$ cat config.mk
export PLATFORM = ihp-sg13g2
export DESIGN_NAME = bcd_timer_ctrl
export DESIGN_NICKNAME = d
export VERILOG_FILES = /design/src/rtl/bcd_timer_ctrl.sv
export SDC_FILE = /design/constraint.sdc
export NUM_CORES = 1
export LEC_CHECK = 0
export BUFFER_PORTS_ARGS = -buffer_cell sg13g2_buf_2
export CORE_MARGIN = 22
export CORE_UTILIZATION = 53
export DETAILED_ROUTE_END_ITERATION = 8
export HOLD_SLACK_MARGIN = 0.1
export PLACE_DENSITY = 0.85
export RECOVER_POWER = 50
export SLEW_MARGIN = 20
export SYNTH_ARGS = -nofsm -noshare
export SYNTH_HDL_FRONTEND = slang
export SYNTH_SLANG_ARGS = --single-unit
export TNS_END_PERCENT = 5
$ cat constraint.sdc
create_clock -name clk -period 2.24 [get_ports clk]
set_input_delay 0.224 -clock clk [delete_from_list [all_inputs] [get_ports clk]]
set_output_delay 0.224 -clock clk [all_outputs]
set_load 0.03 [all_outputs]
$ cat src/rtl/bcd_timer_ctrl.sv
// Programmable up/down BCD timer: loads a sanitised preset, steps a cascaded
// decade chain once per prescaled interval, and holds on the terminal value.
module bcd_timer_ctrl #(
  parameter int DIGITS   = 4,
  parameter int PRESCALE = 1000,
  parameter int PS_W     = 10
) (
  input  logic                clk,
  input  logic                clr,
  input  logic                start,
  input  logic                abort,
  input  logic                pause,
  input  logic                up,
  input  logic [4*DIGITS-1:0] preset,
  output logic [4*DIGITS-1:0] q,
  output logic                tick,
  output logic                busy,
  output logic                done
);

  localparam int QW = 4 * DIGITS;

  localparam logic [1:0] S_IDLE = 2'd0;
  localparam logic [1:0] S_RUN  = 2'd1;
  localparam logic [1:0] S_HOLD = 2'd2;
  localparam logic [1:0] S_DONE = 2'd3;

  localparam logic [PS_W-1:0] PS_LAST = PS_W'(PRESCALE - 1);

  // Clamp any non-decimal digit to 9 so the chain always holds valid BCD.
  function automatic logic [QW-1:0] sanitise(input logic [QW-1:0] v);
    logic [QW-1:0] r;
    r = v;
    for (int i = 0; i < DIGITS; i++) begin
      if (v[4*i +: 4] > 4'd9) r[4*i +: 4] = 4'd9;
    end
    return r;
  endfunction

  // Full-chain increment/decrement; carry or borrow ripples through every digit
  // in a single evaluation so q only ever changes as a whole.
  function automatic logic [QW-1:0] bcd_step(input logic [QW-1:0] v, input logic dir_up);
    logic [QW-1:0] r;
    logic [3:0]    d;
    logic          c;
    r = v;
    c = 1'b1;
    for (int i = 0; i < DIGITS; i++) begin
      d = v[4*i +: 4];
      if (c) begin
        if (dir_up) begin
          if (d == 4'd9) begin
            d = 4'd0;
          end else begin
            d = d + 4'd1;
            c = 1'b0;
          end
        end else begin
          if (d == 4'd0) begin
            d = 4'd9;
          end else begin
            d = d - 4'd1;
            c = 1'b0;
          end
        end
      end
      r[4*i +: 4] = d;
    end
    return r;
  endfunction

  function automatic logic is_terminal(input logic [QW-1:0] v, input logic dir_up);
    logic all_nine;
    logic all_zero;
    all_nine = 1'b1;
    all_zero = 1'b1;
    for (int i = 0; i < DIGITS; i++) begin
      if (v[4*i +: 4] != 4'd9) all_nine = 1'b0;
      if (v[4*i +: 4] != 4'd0) all_zero = 1'b0;
    end
    return dir_up ? all_nine : all_zero;
  endfunction

  logic [1:0]      state, state_n;
  logic            dir, dir_n;
  logic [PS_W-1:0] ps, ps_n;
  logic [QW-1:0]   q_n;
  logic            tick_n;
  logic [QW-1:0]   load_val;
  logic [QW-1:0]   step_val;

  assign load_val = sanitise(preset);
  assign step_val = bcd_step(q, dir);

  // NOTE: every output of this block gets a default first, so no path can
  // leave one unassigned and infer a latch.
  always_comb begin
    state_n = state;
    dir_n   = dir;
    ps_n    = ps;
    q_n     = q;
    tick_n  = 1'b0;
    if (abort) begin
      state_n = S_IDLE;
      ps_n    = '0;
    end else if (start) begin
      q_n     = load_val;
      dir_n   = up;
      ps_n    = '0;
      state_n = is_terminal(load_val, up) ? S_DONE : S_RUN;
    end else begin
      case (state)
        S_RUN: begin
          if (pause) begin
            state_n = S_HOLD;
          end else if (ps == PS_LAST) begin
            ps_n   = '0;
            q_n    = step_val;
            tick_n = 1'b1;
            if (is_terminal(step_val, dir)) state_n = S_DONE;
          end else begin
            ps_n = ps + PS_W'(1);
          end
        end
        S_HOLD: begin
          if (!pause) state_n = S_RUN;
        end
        default: ;
      endcase
    end
  end

  // NOTE: sequential state uses non-blocking assignments so every register
  // samples the pre-edge values, independent of statement order.
  always_ff @(posedge clk) begin
    if (clr) begin
      state <= S_IDLE;
      dir   <= 1'b1;
      ps    <= '0;
      q     <= '0;
      tick  <= 1'b0;
      busy  <= 1'b0;
      done  <= 1'b0;
    end else begin
      state <= state_n;
      dir   <= dir_n;
      ps    <= ps_n;
      q     <= q_n;
      tick  <= tick_n;
      busy  <= (state_n == S_RUN) || (state_n == S_HOLD);
      done  <= (state_n == S_DONE);
    end
  end

endmodule

==> results.sh, run 1 <==
export IMPL_postCtsResizedCells=0
export IMPL_setup_viol=0
export IMPL_vdd_drop_max_mv=1.93
export IMPL_synth_common_cells="nor2_1, o21ai_1, dfrbpq_1"
export IMPL_dp_hpwl_um=8530
export IMPL_synth_most_common_cell="nor2_1"
export IMPL_critPathLaunch="dir"
export IMPL_fp_dieW_um=139
export IMPL_worstSetupEndpointType="flip-flop"
export IMPL_regToRegStartpoint="dir"
export IMPL_status="finished, final reports clean"
export IMPL_power_density_mw_per_mm2=239
export IMPL_first_pass_iters=5
export IMPL_hold_violations=0
export IMPL_dp_cells=448
export IMPL_core_mm2=0.00898
export IMPL_grtUsagemetal2_pct=19.3
export IMPL_fin_worst_skew_ps=9.06
export IMPL_layout_min_cycle_time_ps=1860
export IMPL_multiInputGateArea_mm2=0.00292
export IMPL_finalNetCount=481
export IMPL_yosysWarningCount=1
export IMPL_finalSetupTns_ps=0
export IMPL_yosys_area_top_type="dfrbpq_1"
export IMPL_cts_buffers_inserted=9
export IMPL_yosysUniqueCellTypes=33
export IMPL_grt_overflow=0
export IMPL_ant_nets=0
export IMPL_cp_required_ps=2330
export IMPL_power_mw=1.32
export IMPL_max_slew_worst_pin_slew_ps=385
export IMPL_fin_crit_sh_pct=83.1
export IMPL_cts_sinks=32
export IMPL_timing_critical_path_from_type="flip-flop"
export IMPL_nFillCells=508
export IMPL_die_h_um=139
export IMPL_yosys_top_cells_area="dfrbpq_1, nor2_1, o21ai_1"
export IMPL_grt_busiest_layer="Metal2"
export IMPL_grtUsageTotal_pct=7.52
export IMPL_drv_fanout=0
export IMPL_synth_flop_cell="dfrbpq_1"
export IMPL_crit_type="flip-flop to flip-flop"
export IMPL_synth_top_area_share_pct=32.6
export IMPL_n_antenna_cell=0
export IMPL_grtUsagemetal3_pct=11.7
export IMPL_finalWirelength_um=10400
export IMPL_cts_buffer_depth=2
export IMPL_rsz0062_at_grt="no"
export IMPL_drt_initial_drc_count=183
export IMPL_drcViolationCount=0
export IMPL_relSlewSlack_pct=84.6
export IMPL_post_drt_via_cell_ratio=6.20
export IMPL_whs_ps=188
export IMPL_wl_per_cell_um=22.8
export IMPL_cts_root_buf="buf_4"
export IMPL_cts_hold_buf=0
export IMPL_grt_pass1_vias=2788
export IMPL_stdcell_count=457
export IMPL_syn_area_per_cell_um2=13.0
export IMPL_use_metal4_pct=0
export IMPL_ys_seq_area_share_pct=32.6
export IMPL_num_io_pins=41
export IMPL_clk_pin_slew_worst_paths_ps=40
export IMPL_die_area_mm2=0.0194
export IMPL_placementRows=25
export IMPL_slew_violations=0
export IMPL_taps=0
export IMPL_clock_fmax_mhz=537
export IMPL_synth_area_mm2=0.00481
export IMPL_hp_class="primary input to flip-flop"
export IMPL_gp_congestion=0.537
export IMPL_htreeDepth=3
export IMPL_seq_area_mm2=0.00157
export IMPL_cap_violations=0
export IMPL_critPathMaxFanout=8
export IMPL_area_growth_pct=14.4
export IMPL_vias=2834
export IMPL_grt_antenna_before_repair=0
export IMPL_leakagePower_nw=234
export IMPL_cts_tree="done"
export IMPL_portBuffers=40
export IMPL_synth_seq_cells=32
export IMPL_netlist_instances=371
export IMPL_drive_gt1_share_pct=7.66
export IMPL_arrival_ps=1950
export IMPL_insertion_delay_ps=220
export IMPL_postCtsSetupRepairBufs=0
export IMPL_worstHoldStart="clr"
export IMPL_initial_core_util_pct=53.6
export IMPL_grt_max_degree=9
export IMPL_grt_first_pass_wirelength_um=16800
per-stage QoR:
step                      worst slack, ps  utilization (%)  cell area [um^2]
final                                 378             61.3              5510
after detailed placement              433             60.3              5410
after global placement                515             60.3              5410
after floorplan                       578                -              5040
after global routing                  264             61.3              5510
after CTS                             416             61.7              5540
registers in the layout, indices dropped and copies added (netlist names):
| register | flops |
|---|---|
| dir | 1 |
| busy | 1 |
| ps | 10 |
| done | 1 |
| state | 2 |
| tick | 1 |
| q | 16 |
layout make-up:
| class | instances | share of cell area [%] |
|---|---|---|
| Sequential cell | 32 | 28.5 |
| Multi-Input combinational cell | 296 | 53.1 |
| Tie cell | 32 | 4.22 |
| Clock buffer | 9 | 2.37 |
| Inverter | 14 | 1.38 |
| Timing Repair Buffer | 74 | 10.4 |
per-layer routing:
layer / part of all wire [%] / routed length (um)
Metal2: 52 / 5420
Metal3: 44 / 4610
Metal4: 3.7 / 387
Metal5: 0 / 0
logic make-up after synthesis:
group | after synthesis | share of synthesized area, %
buffers and inverters | 42 | 6.49
AND/OR/NAND/NOR | 197 | 38.3
multiplexers | 1 | 0.377
XOR/XNOR | 13 | 3.92
flip-flops | 32 | 32.6
other | 1 | 0.151
AO/OA/AOI/OAI | 85 | 18.2
cells in the final DEF, fill, tap and decap left out, drive strengths merged:
cell	netlist	layout
nor3	29	29
nand2b	18	18
a221oi	12	12
a21o	4	4
and3	5	5
or4	6	6
nand3b	8	8
nand4	8	8
xnor2	9	9
mux2	1	1
dfrbpq	32	32
xor2	4	4
nor2	49	49
and2	13	13
nor4	9	9
tiehi	1	32
o21ai	33	33
a22oi	13	13
buf	28	83
a21oi	23	23
nand2	16	16
or3	6	6
and4	1	1
or2	9	9
nand3	12	12
nor2b	8	8
inv	14	14
worst max-delay path, cell delays in order (launching register included):
cell      delay (ps)
dfrbpq_1         210
buf_1            150
buf_1            130
buf_1            130
nor2_1           110
o21ai_1           80
or3_1            130
a221oi_1         250
and4_1           240
a21oi_1           80
and2_1           130
nor3_2            90
path summary, 6_finish.rpt:
| kind | to | slack, ps | cells past startpoint |
|---|---|---|---|
| worst max register to register | done | 380 | 11 |
| worst min register to register | ps[7] | 290 | 2 |
| worst max-delay path | done | 380 | 11 |
| worst min-delay path | q[15] | 190 | 2 |
power breakdown:
part,internal [mW],switching [mW]
sequential,0.795,0.0157
combinational,0.0813,0.145
clock,0.147,0.135
total,1.02,0.296
No activity file was read; power rests on OpenSTA's default activity.
==> inputs of run 2 (changes only) <==
==> constraint.sdc (replaced) <==
create_clock -name clk -period 1.9 [get_ports clk]
set_input_delay 0.19 -clock clk [delete_from_list [all_inputs] [get_ports clk]]
set_output_delay 0.19 -clock clk [all_outputs]
set_load 0.03 [all_outputs]
==> run 2 against run 1 <==
- critical path depth is 2 lower
- die area stayed put
- sequential share of layout area is 0.094 points lower
==> results.sh, run 2 (synthesis gave the netlist of run 1 again) <==
export IMPL_status="finished, final reports clean"
export IMPL_cts_buffers_inserted=9
export IMPL_cts_sinks=32
export IMPL_taps=0
export IMPL_worstSetupEndpointType="flip-flop"
export IMPL_vias=2926
export IMPL_layout_min_cycle_time_ps=1760
export IMPL_fin_worst_skew_ps=10.4
export IMPL_num_io_pins=41
export IMPL_grt_antenna_before_repair=0
export IMPL_grt_first_pass_wirelength_um=17400
export IMPL_drive_gt1_share_pct=8.75
export IMPL_clk_pin_slew_worst_paths_ps=50
export IMPL_cts_hold_buf=0
export IMPL_clock_fmax_mhz=569
export IMPL_hp_class="primary input to flip-flop"
export IMPL_reg_largest_list="q x16, ps x10, state x2"
export IMPL_initial_core_util_pct=53.6
export IMPL_portBuffers=40
export IMPL_slew_violations=0
export IMPL_dp_hpwl_um=8690
export IMPL_relSlewSlack_pct=89.8
export IMPL_leakagePower_nw=230
export IMPL_drv_fanout=0
export IMPL_die_area_mm2=0.0194
export IMPL_cpMaxStageDelayCell="nor4_2"
export IMPL_drcViolationCount=0
export IMPL_metal2Wirelength_um=5440
export IMPL_grt_pass1_vias=2861
export IMPL_fp_dieW_um=139
export IMPL_power_mw=1.56
export IMPL_path_buf_inv=1
export IMPL_finalNetCount=481
export IMPL_nFillCells=525
export IMPL_fin_area_mm2=0.00552
export IMPL_crit_type="flip-flop to flip-flop"
export IMPL_arrival_ps=1840
export IMPL_route_metal3_wl_um=4670
export IMPL_placementRows=25
export IMPL_area_growth_pct=14.8
export IMPL_finalSetupTns_ps=0
export IMPL_critPathMaxFanout=8
export IMPL_place_ws_ps=190
export IMPL_insertion_delay_ps=220
export IMPL_htreeDepth=3
export IMPL_post_drt_via_cell_ratio=6.40
export IMPL_vdd_drop_max_mv=1.77
export IMPL_rsz0062_at_grt="no"
export IMPL_drt_initial_drc_count=221
export IMPL_fin_ws_ps=143
export IMPL_place_area_mm2=0.00541
export IMPL_finalWirelength_um=10800
export IMPL_setup_viol=0
export IMPL_grt_max_degree=9
export IMPL_grtUsageTotal_pct=7.73
export IMPL_ant_nets=0
export IMPL_gp_congestion=0.524
export IMPL_die_h_um=139
export IMPL_grt_overflow=0
export IMPL_top_layer_used="Metal4"
export IMPL_wl_per_cell_um=23.6
export IMPL_dr_wl_metal4_um=676
export IMPL_top_register="q"
export IMPL_first_pass_iters=4
export IMPL_timing_critical_path_from_type="flip-flop"
export IMPL_hold_violations=0
export IMPL_power_density_mw_per_mm2=283
export IMPL_cts_tree="done"
export IMPL_max_stage_delay_ps=260
export IMPL_cts_root_buf="buf_4"
export IMPL_core_mm2=0.00898
export IMPL_largest_register_ffs=16
export IMPL_n_antenna_cell=0
export IMPL_fin_crit_sh_pct=92.4
export IMPL_cp_top_family="simple AND/OR/NAND/NOR gates"
export IMPL_final_cell_mix="nor2_1, buf_1, o21ai_1"
export IMPL_max_slew_worst_pin_slew_ps=256
export IMPL_cap_violations=0
export IMPL_cp_required_ps=1980
export IMPL_path_cells="nor4_2, nand3b_1, nor3_2, buf_1, a22oi_1, nand2_1, nand3b_1, and2_1, nor3_2"
export IMPL_cts_buffer_depth=2
run 2: cell count changes in the layout (fill, tap and decap cells not counted):
cell    change
buf_1       -4
buf_2       +4
nor4_2      +1
nor4_1      -1
run 2: worst reg2reg max path, stage by stage (launching register included):
cell      delay [ps]
dfrbpq_1         250
nor4_2           260
nand3b_1         220
nor3_2           170
buf_1            180
a22oi_1          120
nand2_1           80
nand3b_1         120
and2_1           120
nor3_2            90
run 2: area by class of cell:
type | instances | area (um^2) | area share (%)
tie | 32 | 232 | 4.20
inverter | 14 | 76.2 | 1.38
multi-input combinational | 296 | 2940 | 53.1
timing repair buffer | 74 | 582 | 10.5
clock buffer | 9 | 131 | 2.36
sequential | 32 | 1570 | 28.4
run 2: path summary, 6_finish.rpt:
path,start,to,slack [ps],cells after the start
max,q[2],state[1],140,9
min,clr,state[1],160,2
max reg2reg,q[2],state[1],140,9
min reg2reg,ps[9],ps[9],310,2
run 2: metrics by stage:
stage | hold slack [ps] | util, % | instances
final | 165 | 61.5 | 457
after global routing | 154 | 61.5 | 457
after CTS | 147 | 61.7 | 456
after detailed placement | 306 | 60.2 | 447
after global placement | 280 | 60.2 | 447
after floorplan | 269 | - | 402
run 2: layer usage:
metal   up-vias  GRT usage, %
Metal1     1482             -
Metal2     1315          20.6
Metal3      129          11.3
Metal4        0         0.267
Metal5        -             0
run 2: what timing repair did:
action | 4_1_cts | 5_1_grt
setup endpoints to repair | 0 | 1
setup buffers | 0 | 1
gates resized for setup | 0 | 1
run 2: power breakdown:
part	switching, mW	total, mW	internal, mW
Clock	0.163	0.337	0.173
Combinational	0.171	0.269	0.0972
Sequential	0.0215	0.958	0.936
